$ cat src/rtl/paddle_arbiter.sv
// Paddle position owner: one shared add/clamp datapath serves both players round-robin per movement tick.
// Optional PADDLE_ACCEL_EN macro: per-player hold counters double the step after sustained same-direction motion.
module paddle_arbiter #(
    parameter int TICK_PERIOD = 524288,
    parameter int STEP        = 5,
    parameter int POS_MIN     = 40,
    parameter int POS_MAX     = 440,
    parameter int POS_INIT    = 240
) (
    input  logic       board_clk,
    input  logic       reset,
    input  logic       recenter,
    input  logic       p1_up,
    input  logic       p1_dn,
    input  logic       p2_up,
    input  logic       p2_dn,
    output logic [9:0] p1_pos,
    output logic [9:0] p2_pos,
    output logic [1:0] grant,
    output logic       tick,
    output logic       busy
);

    localparam int CW = (TICK_PERIOD > 1) ? $clog2(TICK_PERIOD) : 1;
    localparam logic [CW-1:0] TICK_LAST = CW'(TICK_PERIOD - 1);
    localparam logic [10:0]   MIN11     = 11'(POS_MIN);
    localparam logic [10:0]   MAX11     = 11'(POS_MAX);
    localparam logic [9:0]    INIT10    = 10'(POS_INIT);

    typedef enum logic [1:0] {IDLE, LATCH, SERVE_A, SERVE_B} state_t;

    state_t        state, state_nxt;
    logic [CW-1:0] presc;
    logic [3:0]    sync1, sync2;
    logic [1:0]    req, dir;
    logic [1:0]    snap_req, snap_dir;
    logic          rr_ptr;
    logic          first, sel, wr_en;
    logic [9:0]    cur_pos, nxt_pos;
    logic [10:0]   cur11, step11, res11;

    // Bit order {p2_dn, p2_up, p1_dn, p1_up}
    always_ff @(posedge board_clk or posedge reset) begin
        if (reset) begin
            sync1 <= '0;
            sync2 <= '0;
        end else begin
            sync1 <= {p2_dn, p2_up, p1_dn, p1_up};
            sync2 <= sync1;
        end
    end

    assign req  = {sync2[2] ^ sync2[3], sync2[0] ^ sync2[1]};
    assign dir  = {sync2[2], sync2[0]};
    assign tick = (presc == TICK_LAST);
    assign busy = (state != IDLE);

    always_ff @(posedge board_clk or posedge reset) begin
        if (reset)
            presc <= '0;
        else if (recenter || tick)
            presc <= '0;
        else
            presc <= presc + CW'(1);
    end

    assign first = snap_req[rr_ptr] ? rr_ptr : ~rr_ptr;

    always_comb begin
        state_nxt = state;
        sel       = 1'b0;
        wr_en     = 1'b0;
        case (state)
            IDLE:    if (tick) state_nxt = LATCH;
            LATCH:   state_nxt = SERVE_A;
            SERVE_A: begin
                sel       = first;
                wr_en     = snap_req[first];
                state_nxt = SERVE_B;
            end
            SERVE_B: begin
                sel       = ~first;
                wr_en     = snap_req[~first];
                state_nxt = IDLE;
            end
            default: state_nxt = IDLE;
        endcase
        if (recenter) begin
            state_nxt = IDLE;
            wr_en     = 1'b0;
        end
    end

    assign grant = wr_en ? (sel ? 2'b10 : 2'b01) : 2'b00;

    always_ff @(posedge board_clk or posedge reset) begin
        if (reset)
            state <= IDLE;
        else
            state <= state_nxt;
    end

    // Snapshot freezes the tick's requests; later input changes wait for the next tick
    always_ff @(posedge board_clk or posedge reset) begin
        if (reset) begin
            snap_req <= '0;
            snap_dir <= '0;
        end else if (recenter) begin
            snap_req <= '0;
            snap_dir <= '0;
        end else if (state == LATCH) begin
            snap_req <= req;
            snap_dir <= dir;
        end
    end

    always_ff @(posedge board_clk or posedge reset) begin
        if (reset)
            rr_ptr <= 1'b0;
        else if (!recenter && state == SERVE_B && (&snap_req))
            rr_ptr <= ~rr_ptr;
    end

`ifdef PADDLE_ACCEL_EN
    logic [2:0] hold [2];
    logic [1:0] last_vld, last_dir;

    assign step11 = (hold[sel] == 3'd7) ? 11'(2 * STEP) : 11'(STEP);

    // Counters advance after both slots so each slot's step uses the pre-tick count
    always_ff @(posedge board_clk or posedge reset) begin
        if (reset) begin
            hold[0]  <= '0;
            hold[1]  <= '0;
            last_vld <= '0;
            last_dir <= '0;
        end else if (recenter) begin
            hold[0]  <= '0;
            hold[1]  <= '0;
            last_vld <= '0;
        end else if (state == SERVE_B) begin
            for (int i = 0; i < 2; i++) begin
                if (snap_req[i] && last_vld[i] && last_dir[i] == snap_dir[i])
                    hold[i] <= (hold[i] == 3'd7) ? 3'd7 : hold[i] + 3'd1;
                else
                    hold[i] <= '0;
                last_vld[i] <= snap_req[i];
                last_dir[i] <= snap_dir[i];
            end
        end
    end
`else
    assign step11 = 11'(STEP);
`endif

    assign cur_pos = sel ? p2_pos : p1_pos;
    assign cur11   = {1'b0, cur_pos};

    always_comb begin
        res11 = cur11;
        if (snap_dir[sel])
            res11 = (cur11 >= MIN11 + step11) ? cur11 - step11 : MIN11;
        else
            res11 = (cur11 + step11 <= MAX11) ? cur11 + step11 : MAX11;
    end

    assign nxt_pos = res11[9:0];

    always_ff @(posedge board_clk or posedge reset) begin
        if (reset) begin
            p1_pos <= INIT10;
            p2_pos <= INIT10;
        end else if (recenter) begin
            p1_pos <= INIT10;
            p2_pos <= INIT10;
        end else if (wr_en) begin
            if (sel)
                p2_pos <= nxt_pos;
            else
                p1_pos <= nxt_pos;
        end
    end

endmodule

$ cat config.mk
export PLATFORM = asap7
export DESIGN_NAME = paddle_arbiter
export DESIGN_NICKNAME = d
export VERILOG_FILES = /design/src/rtl/paddle_arbiter.sv
export SDC_FILE = /design/constraint.sdc
export NUM_CORES = 1
export LEC_CHECK = 0
export ABC_AREA = 1
export BUFFER_PORTS_ARGS = -buffer_cell BUFx2_ASAP7_75t_R
export CAP_MARGIN = 15
export CELL_PAD_IN_SITES_DETAIL_PLACEMENT = 0
export CELL_PAD_IN_SITES_GLOBAL_PLACEMENT = 1
export CORE_ASPECT_RATIO = 1.1
export CORE_UTILIZATION = 39
export CORNER = WC
export CTS_CLUSTER_DIAMETER = 30
export CTS_CLUSTER_SIZE = 20
export DETAILED_ROUTE_END_ITERATION = 10
export PLACE_DENSITY_LB_ADDON = 0.08
export SLEW_MARGIN = 40
export SYNTH_ARGS = -nofsm -noshare
export SYNTH_HDL_FRONTEND = slang
export SYNTH_SLANG_ARGS = --single-unit
$ cat constraint.sdc
# times in ps, capacitances in fF
create_clock -name board_clk -period 560 [get_ports board_clk]
set_input_delay 28 -clock board_clk [delete_from_list [all_inputs] [get_ports board_clk]]
set_output_delay 28 -clock board_clk [all_outputs]
set_load 2 [all_outputs]
$ cat asap7_excerpts/config.mk
# Excerpt of asap7/config.mk
# The design's config.mk overrides what is set with ?=.
export DONT_USE_CELLS          = *x1p*_ASAP7* *xp*_ASAP7*
export DONT_USE_CELLS          += SDF* ICG*
export IO_PLACER_H             ?= M4
export IO_PLACER_V             ?= M5
export PLACE_DENSITY ?= 0.60
export MIN_ROUTING_LAYER       ?= M2
export MIN_CLK_ROUTING_LAYER   ?= M4
export MAX_ROUTING_LAYER       ?= M7
$ cat asap7_excerpts/tech.lef
# Excerpt of asap7/lef/asap7_tech_1x_201209.lef
LAYER M2
  TYPE ROUTING ;
  DIRECTION HORIZONTAL ;
  WIDTH 0.018 ;
  PITCH 0.045 0.036 ;
END M2
LAYER M3
  TYPE ROUTING ;
  DIRECTION VERTICAL ;
  PITCH 0.036 ;
  WIDTH 0.018 ;
END M3
LAYER M4
  TYPE ROUTING ;
  DIRECTION HORIZONTAL ;
  PITCH 0.048 ;
  WIDTH 0.024 ;
END M4
LAYER M5
  TYPE ROUTING ;
  DIRECTION VERTICAL ;
  PITCH 0.048 ;
  WIDTH 0.024 ;
END M5
LAYER M6
  TYPE ROUTING ;
  DIRECTION HORIZONTAL ;
  PITCH 0.064 ;
  WIDTH 0.032 ;
END M6
LAYER M7
  TYPE ROUTING ;
  DIRECTION VERTICAL ;
  PITCH 0.064 ;
  WIDTH 0.032 ;
  TYPE ROUTING ;
  DIRECTION VERTICAL ;
END M7
# Excerpt of asap7/lef/asap7sc7p5t_28_R_1x_220121a.lef
SITE asap7sc7p5t
  CLASS CORE ;
  SIZE 0.054 BY 0.270 ;
END asap7sc7p5t
$ cat asap7_excerpts/setRC.tcl
# Excerpt of asap7/setRC.tcl
# kohm/um and fF/um, for estimates until the routed wires are extracted.
set_layer_rc -layer M2 -resistance 4.62311E-02 -capacitance 1.84542E-01
set_layer_rc -layer M3 -resistance 3.63251E-02 -capacitance 1.53955E-01
set_layer_rc -layer M4 -resistance 2.03083E-02 -capacitance 1.89434E-01
set_layer_rc -layer M5 -resistance 1.93005E-02 -capacitance 1.71593E-01
set_layer_rc -layer M6 -resistance 1.18619E-02 -capacitance 1.76146E-01
set_layer_rc -layer M7 -resistance 1.25311E-02 -capacitance 1.47030E-01
set_wire_rc -signal -resistance 3.23151E-02 -capacitance 1.73323E-01
set_wire_rc -clock -resistance 5.13971E-02 -capacitance 1.44549E-01
$ cat asap7_excerpts/cells.lib
/* An excerpt, not the whole library; the values are those that the flow read. Cells: for some kinds
   of gate, the type with the most total area after synthesis (run 1). It also covers part of the
   worst setup path after synthesis (run 1). Delay tables are given for some arcs of that path, cut
   to the rows and columns near its slews and loads. Units and nominal conditions, the same in each
   file, are given once. Everything else is left out. */
/* asap7/lib/NLDM/asap7sc7p5t_AO_RVT_SS_nldm_211120.lib.gz */
library (asap7sc7p5t_AO_RVT_SS_nldm_211120) {
  delay_model : table_lookup;
  capacitive_load_unit (1,ff);
  leakage_power_unit : "1pW";
  time_unit : "1ps";
  voltage_unit : "1V";
  nom_temperature : 100;
  nom_voltage : 0.63;
  operating_conditions (PVT_0P63V_100C) {
    process : 1;
    temperature : 100;
    voltage : 0.63;
  }
  lu_table_template (delay_template_7x7_x1) {
    variable_1 : input_net_transition;
    variable_2 : total_output_net_capacitance;
  }
  cell (AOI21x1_ASAP7_75t_R) {
    area : 0.11664;
    leakage_power () {
      value : 1808.77;
    }
    pin (Y) {
      direction : output;
      function : "(!A1 * !B) + (!A2 * !B)";
      max_capacitance : 23.04;
      timing () {
        related_pin : "A2";
        timing_sense : negative_unate;
        timing_type : combinational;
        cell_rise (delay_template_7x7_x1) {
          index_1 ("20, 40, 80");
          index_2 ("0.36, 0.72, 1.44");
          values ( \
            "16.424, 18.8221, 23.4439", \
            "19.9613, 22.8421, 28.1972", \
            "24.6821, 28.2825, 34.9589" \
          );
        }
      }
    }
    pin (A1) {
      direction : input;
      capacitance : 1.02945;
    }
    pin (A2) {
      direction : input;
      capacitance : 0.885352;
    }
    pin (B) {
      direction : input;
      capacitance : 1.06635;
    }
  }
}
/* asap7/lib/NLDM/asap7sc7p5t_OA_RVT_SS_nldm_211120.lib.gz */
library (asap7sc7p5t_OA_RVT_SS_nldm_211120) {
  lu_table_template (delay_template_7x7_x1) {
    variable_1 : input_net_transition;
    variable_2 : total_output_net_capacitance;
  }
  cell (OAI21x1_ASAP7_75t_R) {
    area : 0.11664;
    leakage_power () {
      value : 1909.21;
    }
    pin (Y) {
      direction : output;
      function : "(!A1 * !A2) + (!B)";
      max_capacitance : 46.08;
      timing () {
        related_pin : "A2";
        timing_sense : negative_unate;
        timing_type : combinational;
        cell_fall (delay_template_7x7_x1) {
          index_1 ("20, 40");
          index_2 ("1.44, 2.88, 5.76, 11.52");
          values ( \
            "18.25, 24.5321, 37.1609, 62.2959", \
            "22.7291, 29.7873, 42.5537, 67.5374" \
          );
        }
      }
    }
    pin (A1) {
      direction : input;
      capacitance : 1.02824;
    }
    pin (A2) {
      direction : input;
      capacitance : 0.874367;
    }
    pin (B) {
      direction : input;
      capacitance : 1.16756;
    }
  }
}
/* asap7/lib/NLDM/asap7sc7p5t_SEQ_RVT_SS_nldm_220123.lib */
library (asap7sc7p5t_SEQ_RVT_SS_nldm_220123) {
  lu_table_template (delay_template_7x7) {
    variable_1 : input_net_transition;
    variable_2 : total_output_net_capacitance;
  }
  cell (DFFASRHQNx1_ASAP7_75t_R) {
    area : 0.37908;
    leakage_power () {
      value : 4004.39;
    }
    pin (QN) {
      direction : output;
      function : "IQN";
      max_capacitance : 46.08;
      timing () {
        related_pin : "CLK";
        timing_sense : non_unate;
        timing_type : rising_edge;
        cell_rise (delay_template_7x7) {
          index_1 ("5, 10, 20");
          index_2 ("5.76, 11.52");
          values ( \
            "119.339, 158.132", \
            "121.191, 159.987", \
            "124.919, 163.711" \
          );
        }
      }
    }
    pin (CLK) {
      direction : input;
      capacitance : 0.433982;
    }
    pin (D) {
      direction : input;
      capacitance : 0.527811;
    }
    pin (RESETN) {
      direction : input;
      capacitance : 0.704025;
    }
    pin (SETN) {
      direction : input;
      capacitance : 1.02641;
    }
    ff (IQN,IQNN) {
      clear : "!SETN";
      clocked_on : "CLK";
      next_state : "!D";
      preset : "!RESETN";
    }
  }
}
/* asap7/lib/NLDM/asap7sc7p5t_SIMPLE_RVT_SS_nldm_211120.lib.gz */
library (asap7sc7p5t_SIMPLE_RVT_SS_nldm_211120) {
  lu_table_template (delay_template_7x7_x1) {
    variable_1 : input_net_transition;
    variable_2 : total_output_net_capacitance;
  }
  cell (NAND2x1_ASAP7_75t_R) {
    area : 0.08748;
    leakage_power () {
      value : 1019.9;
    }
    pin (Y) {
      direction : output;
      function : "(!A) + (!B)";
      max_capacitance : 46.08;
      timing () {
        related_pin : "B";
        timing_sense : negative_unate;
        timing_type : combinational;
        cell_rise (delay_template_7x7_x1) {
          index_1 ("10, 20, 40, 80");
          index_2 ("0.72, 1.44");
          values ( \
            "13.9611, 18.9133", \
            "17.548, 22.3197", \
            "23.1055, 29.3877", \
            "30.7731, 39.3122" \
          );
        }
      }
    }
    pin (A) {
      direction : input;
      capacitance : 0.924899;
    }
    pin (B) {
      direction : input;
      capacitance : 0.924444;
    }
  }
  cell (NOR2x1_ASAP7_75t_R) {
    area : 0.08748;
    leakage_power () {
      value : 1352.53;
    }
    pin (Y) {
      direction : output;
      function : "(!A * !B)";
      max_capacitance : 46.08;
    }
    pin (A) {
      direction : input;
      capacitance : 0.940205;
    }
    pin (B) {
      direction : input;
      capacitance : 0.955654;
    }
  }
}
### Cells and area after synthesis (run 1), for the excerpt's cell types

Instances and area
* DFFASRHQNx1: number 54, area 20.470 µm²
* NAND2x1: number 57, area 4.986 µm²
* AOI21x1: number 39, area 4.549 µm²
* OAI21x1: number 29, area 3.383 µm²
* NOR2x1: number 34, area 2.974 µm²
* types not in the excerpt (22): number 167, area 14.915 µm²
* total: number 380, area 51.278 µm²

### Slew, load and delay along the worst setup path after synthesis (run 1)

No wires, ideal clock.

* kind: reg2reg
* launch clock arrival: 0.0 ps

Arc by arc
* DFFASRHQNx1: arc CLK to QN, transitions rise to rise, input slew 0.0 ps, load capacitance 6.66 fF, cell delay 123.5 ps, arrival at the output 123.5 ps
* NOR2x2: arc B to Y, transitions rise to fall, input slew 112.9 ps, load capacitance 2.28 fF, cell delay 37.3 ps, arrival at the output 160.8 ps
* INVx2: arc A to Y, transitions fall to rise, input slew 37.8 ps, load capacitance 2.26 fF, cell delay 22.4 ps, arrival at the output 183.3 ps
* OAI21x1: arc B to Y, transitions rise to fall, input slew 26.1 ps, load capacitance 5.44 fF, cell delay 39.4 ps, arrival at the output 222.7 ps
* NAND2x2: arc B to Y, transitions fall to rise, input slew 59.3 ps, load capacitance 4.85 fF, cell delay 42.3 ps, arrival at the output 264.9 ps
* BUFx6f: arc A to Y, transitions rise to rise, input slew 55.5 ps, load capacitance 9.00 fF, cell delay 43.9 ps, arrival at the output 308.9 ps
* NAND2x1: arc B to Y, transitions rise to fall, input slew 28.5 ps, load capacitance 1.17 fF, cell delay 18.0 ps, arrival at the output 326.9 ps
* OAI21x1: arc B to Y, transitions fall to rise, input slew 20.8 ps, load capacitance 3.38 fF, cell delay 22.8 ps, arrival at the output 349.7 ps
* NOR2x1: arc B to Y, transitions rise to fall, input slew 65.3 ps, load capacitance 1.70 fF, cell delay 33.6 ps, arrival at the output 383.3 ps
* NAND3x1: arc A to Y, transitions fall to rise, input slew 34.0 ps, load capacitance 2.35 fF, cell delay 35.4 ps, arrival at the output 418.7 ps
* INVx2: arc A to Y, transitions rise to fall, input slew 55.4 ps, load capacitance 1.81 fF, cell delay 21.1 ps, arrival at the output 439.8 ps
* NAND2x1: arc B to Y, transitions fall to rise, input slew 21.9 ps, load capacitance 0.87 fF, cell delay 19.1 ps, arrival at the output 458.9 ps
* OAI21x1: arc A2 to Y, transitions rise to fall, input slew 26.7 ps, load capacitance 3.26 fF, cell delay 28.0 ps, arrival at the output 486.8 ps
* NOR2x1: arc B to Y, transitions fall to rise, input slew 42.2 ps, load capacitance 0.92 fF, cell delay 22.6 ps, arrival at the output 509.4 ps
* NAND2x1: arc B to Y, transitions rise to fall, input slew 28.8 ps, load capacitance 1.77 fF, cell delay 21.3 ps, arrival at the output 530.7 ps
* AOI21x1: arc A2 to Y, transitions fall to rise, input slew 24.9 ps, load capacitance 0.53 fF, cell delay 18.5 ps, arrival at the output 549.2 ps

* arrival time: 549.2 ps
* data required time: 520.9 ps
* slack: -28.3 ps

==> results of run 1 <==
==> cell families (layout without fill, tap and decap cells) <==
family / Yosys count / after routing / synth area share, %
other cells: 1 / 54 / 0.0853
flops: 54 / 54 / 39.9
xor+xnor: 11 / 11 / 3.44
simple gates: 159 / 159 / 30.9
compound gates: 80 / 80 / 18.1
buf+inv: 75 / 206 / 7.56
==> state kept, by name, indices dropped and copies added (netlist names) <==
name / flops
rr_ptr: 1
p2_pos: 10
presc: 19
snap_dir: 2
state: 2
snap_req: 2
sync1: 4
p1_pos: 10
sync2: 4
==> per-layer routing <==
| layer | vias up | routed length (um) | GRT usage, % |
|---|---|---|---|
| M7 | - | 0 | 0 |
| M6 | 0 | 0 | 0 |
| M5 | 0 | 29 | 1.93 |
| M4 | 32 | 50 | 1.60 |
| M3 | 111 | 557 | 16.0 |
| M2 | 2011 | 375 | 14.7 |
| M1 | 1496 | - | - |
==> area by class of cell <==
class | count | area [um2] | area share (%)
well taps | 88 | 2.57 | 3.75
clock buffers | 5 | 0.510 | 0.746
multi-input cells | 250 | 28.1 | 41.0
tie cells | 54 | 2.36 | 3.45
clock inverters | 3 | 0.496 | 0.724
inverters | 65 | 3.06 | 4.47
flip-flops and latches | 54 | 20.5 | 29.9
repair buffers | 133 | 10.9 | 15.9
==> worst paths after layout <==
path / slack (ps) / cells after the start / start / to
setup / recovery: -10 / 15 / state[0] / p2_pos[2]
hold / removal: 10 / 4 / p1_dn / sync1[1]
setup reg to reg: -10 / 15 / state[0] / p2_pos[2]
hold reg to reg: 65 / 1 / sync1[3] / sync2[3]
max in group asynchronous: 364 / 7 / reset / presc[10]
min in group asynchronous: 22 / 5 / reset / sync1[3]
==> worst register-to-register path, stage by stage (launching register included) <==
cell and delay [ps]:
DFFASRHQNx1 133, NOR2x2 36, INVx2 20, OAI21x1 28, NAND2x2 32, BUFx6f 40
NAND2x2 18, OAI21x1 22, NOR2x2 28, NAND3x1 35, INVx2 21, NAND2x1 21
OAI21x1 32, INVx2 33, NAND2x2 22, AOI21x1 20
==> what timing repair did <==
action,CTS,global route
hold buffers,15,1
hold endpoints to repair,33,12
resized for setup,8,22
cloned,1,0
setup buffers,5,21
setup endpoints to repair,28,26
pin swaps,8,22
==> layout by cell type (no fill, tap or decap), drive strengths merged <==
cell type and instances:
NAND3 6, AND3 11, OR2 1, AO22 4, OA211 1, NOR3 12
AND2 24, AO21 5, NAND2 62, AO221 1, OR3 1, OA21 1
BUF 138, AOI21 39, AND4 3, TIEHI 54, NOR2 39, XOR2 11
OAI21 29, CKINVDC 1, INV 67, DFFASRHQN 54
==> through the flow <==
step | worst slack (ps) | total power (uW) | setup TNS (ps)
finish | -9.53 | 205 | -64.5
global route | -35.2 | 215 | -500
CTS | -18.9 | 201 | -240
detailed placement | -13.6 | 153 | -157
global placement | -11.8 | 152 | -121
floorplan | -27.0 | 131 | -227
==> power groups by stage <==
| stage | Combinational (uW) | Clock (uW) | Sequential [uW] |
|---|---|---|---|
| 6_report | 86.7 | 46.3 | 72.4 |
| 5_1_grt | 91.6 | 50.2 | 72.8 |
| 4_1_cts | 80.6 | 48.1 | 72.5 |
| 3_3_place_gp | 77.9 | 0 | 74.4 |
| 3_5_place_dp | 78.0 | 0 | 74.6 |
| 2_1_floorplan | 57.1 | 0 | 74.1 |
==> metrics.txt, run 1 <==
Post-route DRC=0; Skew-Pair Late Insertion Delay=88 ps; CTS HTree Levels=2; grt total ovfl=0; critical path's top delay family=simple AND/OR/NAND/NOR gates; die area=181 um2; fmax=1760 MHz; Vias per Instance=5.60; LEAKAGE=0.714 uW; Placed Area=62.2 um2; utilization after layout=53.1%; Slew Limit Fails=0; Min Hold Slack=10.5 ps; post-DP HPWL=791 um; DR WL/cell=1.55 um; core area=129 um2; combinational share of power=42.2%; share of layout cells above drive strength 1=38.5%; ys async rst share=100%; Placed Cells=597; Root Driver=BUFx4; synth-to-layout area growth=33.5%; top cell type's share of synthesized area=39.9%; Clk pwr share=22.5%; CTS Buf Count=5; Top FF cell, synth=DFFASRHQNx1; RSZ-0062 raised after global routing=yes; 1st-iter DRT viols=33; vias in the first global route=3408; gp weighted congestion=0.555; Reg power frac=35.2%; Layout Cells excl Fill=652; Crit Path Class=flip-flop to flip-flop; VDD IR max=1.24 mV; GRT Overall Usage=7.10%; Initial Utilization=39.8%; Post-synth top cells=INVx1 (57), NAND2x1 (57), DFFASRHQNx1 (54); Clock transition at path regs=50 ps; vias=3650; first-pass GRT wire length=1630 um; final worst path period share=102%; crit end category=flip-flop; num rows=44; Slew @ Worst Pin=127 ps; cell area after synthesis=51.3 um2; Tmin final=570 ps; Switching Fraction=40.4%; DIE WIDTH=12.9 um; Arr. time, crit path=627 ps; status=finished with violations; clk_skew=7.59 ps; WP data required=617 ps; Max stage delay on crit path=133 ps; Synth warnings=1; total of max-cap violations=0; CP Buf/Inv Count=4; sequential area share after synthesis=39.9%; Yosys cell types=27; Final WS setup=-9.53 ps; WL final=1010 um; Max Buffers Root-to-Sink=2; Port Buffer Count=30; post-detailed-route count of antenna-violating nets=0; Sw Pwr=82.9 uW; Top Ports=31; Die H=14.0 um; synthesized area per cell=0.135 um2; Final nets=570; top area cells in the synthesized netlist=DFFASRHQNx1 (40%), NAND2x1 (9.7%), AOI21x1 (8.9%); maximum number of pins on one net before global-route repair=37; Cell Pwr Density=3000 nW/um2; antenna cells=0; fillers=733; number of synthesized register bits=54; CTS tree=done; DRT Pass-1 Iters=4; CP cell instances=NOR2x2 -> INVx2 -> OAI21x1 -> NAND2x2 -> BUFx6f -> NAND2x2 -> OAI21x1 -> NOR2x2 -> NAND3x1 -> INVx2 -> NAND2x1 -> OAI21x1 -> INVx2 -> NAND2x2 -> AOI21x1; Int Pwr=122 uW; worst hold path type=input pin to flip-flop; area leader, netlist=DFFASRHQNx1; Startpoint Class=flip-flop; final instance area=68.4 um2; final setup violation count=11; failing checks=negative setup slack; final-report hold violation count=0; Worst path slowest cell=DFFASRHQNx1; Worst slew margin=60.4%; Sink Count=54; Gate Count Post-Synth=380; crit path max fanout=6
Note: power is estimated with default switching activity, not from simulation.
==> inputs of run 2 (changes only) <==
CTS_BUF_LIST = BUFx16f_ASAP7_75t_R   (was not set)
==> run 2 against run 1 <==
Net effect:
- the run still ends with negative setup slack unresolved
- maximum frequency increased by 0.69%
- first-iteration DRC count up 58%
- cell count fell by 2.0%
- clock skew down 2.0 ps
- clock power rose by 87%
- sequential share of layout area up 0.19 points
- non-clock buffer count shrank 13
- register-to-register slack improved by 4 ps
- die area stayed put
- power increased by 19%
- utilization shrank 0.33 points
- clock-buffer cell count stayed put
- critical path type unchanged
- highest routed layer unchanged
==> metrics.txt, run 2 (same netlist as run 1, synthesis figures left out) <==
Crit Path Class=flip-flop to flip-flop; Startpoint Class=flip-flop; grt total ovfl=0 (unchanged); clk_skew=5.54 ps (-2.05 ps); Skew-Pair Late Insertion Delay=60 ps (-29 ps); num rows=44 (unchanged); Placed Cells=597 (unchanged); Final WS setup=-5.65 ps (+3.88 ps); Max Buffers Root-to-Sink=2 (unchanged); CP cell instances=INVx2 -> NOR2x1 -> OAI21x1 -> BUFx3 -> AOI21x1 -> NOR2x1 -> OAI21x1 -> NAND3x1 -> NOR2x1 -> NAND2x1 -> NAND2x1 -> NAND2x1 -> NAND2x1 -> AOI21x1; final setup violation count=7 (-4); Tmin final=566 ps (-3.88 ps); most common cell after layout, fill and taps aside=BUFx2; total negative setup slack=-20.2 ps (+44.3 ps); post-detailed-route count of antenna-violating nets=0 (unchanged); VDD IR max=1.86 mV (+50%); WP data required=588 ps (-29 ps); Max stage delay on crit path=114 ps (-18 ps); die area=181 um2 (unchanged); vias in the first global route=3360 (-1.4%); Worst slew margin=60.2% (-0.21 points); DIE WIDTH=12.9 um (unchanged); antenna cells=0 (unchanged); Clock transition at path regs=22 ps (-28 ps); Arr. time, crit path=594 ps (-33 ps); fillers=733 (unchanged); max reg flops=19 (unchanged); crit path max fanout=4 (-2); Top Ports=31 (unchanged); first-pass GRT wire length=1600 um (-1.9%); flop-to-flop setup slack=-6 ps (+4 ps); LEAKAGE=0.716 uW (+0.26%); dpl ws=-13.6 ps (unchanged); final instance area=68.0 um2 (-0.62%); Slew Limit Fails=0 (unchanged); fmax=1770 MHz (+0.69%); Cell Pwr Density=3580 nW/um2 (+19%); post-DP HPWL=791 um (unchanged); failing checks=negative setup slack; final-report hold violation count=0 (unchanged); GRT Overall Usage=6.96% (-0.14 points); RSZ-0062 raised after global routing=yes; Largest Register=presc; worst-case reg-to-reg path depth=14 (-1); Port Buffer Count=30 (unchanged); most used cell, CP=NAND2x1; R2R Path Start=rr_ptr; WL final=991 um (-2.1%); Die H=14.0 um (unchanged); Vias per Instance=5.63 (+0.52%); CTS Buf Count=5 (unchanged); 1st-iter DRT viols=52 (+58%); utilization after layout=52.7% (-0.33 points); Reg-to-Reg End=p2_pos[8]; Root Driver=BUFx16f; Layout Cells excl Fill=639 (-2.0%); Initial Utilization=39.8% (unchanged); Slew @ Worst Pin=127 ps (+0.667 ps); crit end category=flip-flop; Final nets=557 (-2.3%); Sink Count=54 (unchanged); CTS HTree Levels=2 (unchanged); gp weighted congestion=0.555 (unchanged); most frequent cells in the layout=BUFx2 (94), INVx1 (54), DFFASRHQNx1 (54), TIEHIx1 (54), NAND2x1 (48); maximum number of pins on one net before global-route repair=37 (unchanged); share of layout cells above drive strength 1=36.3% (-2.2 points); synth-to-layout area growth=32.6%; CTS tree=done; total of max-cap violations=0 (unchanged); DR WL/cell=1.55 um (about the same); core area=129 um2 (unchanged); DRT Pass-1 Iters=4 (unchanged); Placed Area=62.2 um2 (unchanged); Post-route DRC=0 (unchanged); Worst path slowest cell=DFFASRHQNx1; status=finished with violations; worst hold path type=input pin to async pin; vias=3596 (-1.5%); Top Registers=presc x19, p1_pos x10, p2_pos x10; final worst path period share=101% (-0.69 points)
-- run 2: routing by layer --
metal	routed length (um)	GRT usage [%]	part of all wire [%]	up-vias
M4	48	1.60	4.8	25
M2	373	14.4	38	1991
M6	0	0	0	0
M1	-	-	-	1471
M3	544	15.7	55	109
M7	0	0	0	-
M5	25	1.86	2.5	0
-- run 2: worst max-delay path by stage --
stage | startpoint | endpoint | slack, ps | cells after the start
after floorplan | state[0] | p1_pos[8] | -27 | 15
after global placement | snap_req[1] | p1_pos[8] | -12 | 14
after detailed placement | snap_req[1] | p2_pos[8] | -14 | 14
after CTS | state[0] | p2_pos[2] | -13 | 15
after global routing | rr_ptr | p2_pos[8] | -27 | 14
final | rr_ptr | p2_pos[8] | -6 | 14
-- run 2: final cells by class --
cell class,instances,area (um2),share of cell area [%]
Timing Repair Buffer,120,9.77,14.4
Clock inverter,3,0.496,0.729
Multi-Input combinational cell,250,27.7,40.8
Tie cell,54,2.36,3.47
Clock buffer,5,1.60,2.36
Tap cell,88,2.57,3.77
Sequential cell,54,20.5,30.1
Inverter,65,3.03,4.46
-- run 2: metrics by stage --
| stage | hold WS, ps | power [uW] |
|---|---|---|
| floorplan | 9.14 | 131 |
| global placement | 34.7 | 152 |
| detailed placement | 34.9 | 153 |
| CTS | 15.6 | 242 |
| global route | 9.43 | 253 |
| finish | 8.09 | 244 |
-- run 2: what timing repair did --
action | 4_1_cts | 5_1_grt
hold endpoints to repair | 4 | 14
resized for setup | 5 | 13
pin swaps | 5 | 16
endpoints found under the setup margin | 21 | 22
hold buffers | 8 | 1
cloned | 1 | 0
setup buffers | 2 | 18
-- run 2: critical path: cells and delay by family (launching register included) --
family | cells | cell delay, ps
and+or+nand+nor | 8 | 232
AOI/OAI and AO/OA | 4 | 119
DFF | 1 | 114
buffers and inverters | 2 | 68
-- run 2: power by group --
group	total, uW	switching, uW	leakage, uW	internal [uW]
clock	86.5	35.7	0.0401	50.8
sequential	73.2	3.88	0.118	69.2
combinational	84.0	47.7	0.558	35.7
total	244	87.3	0.716	156
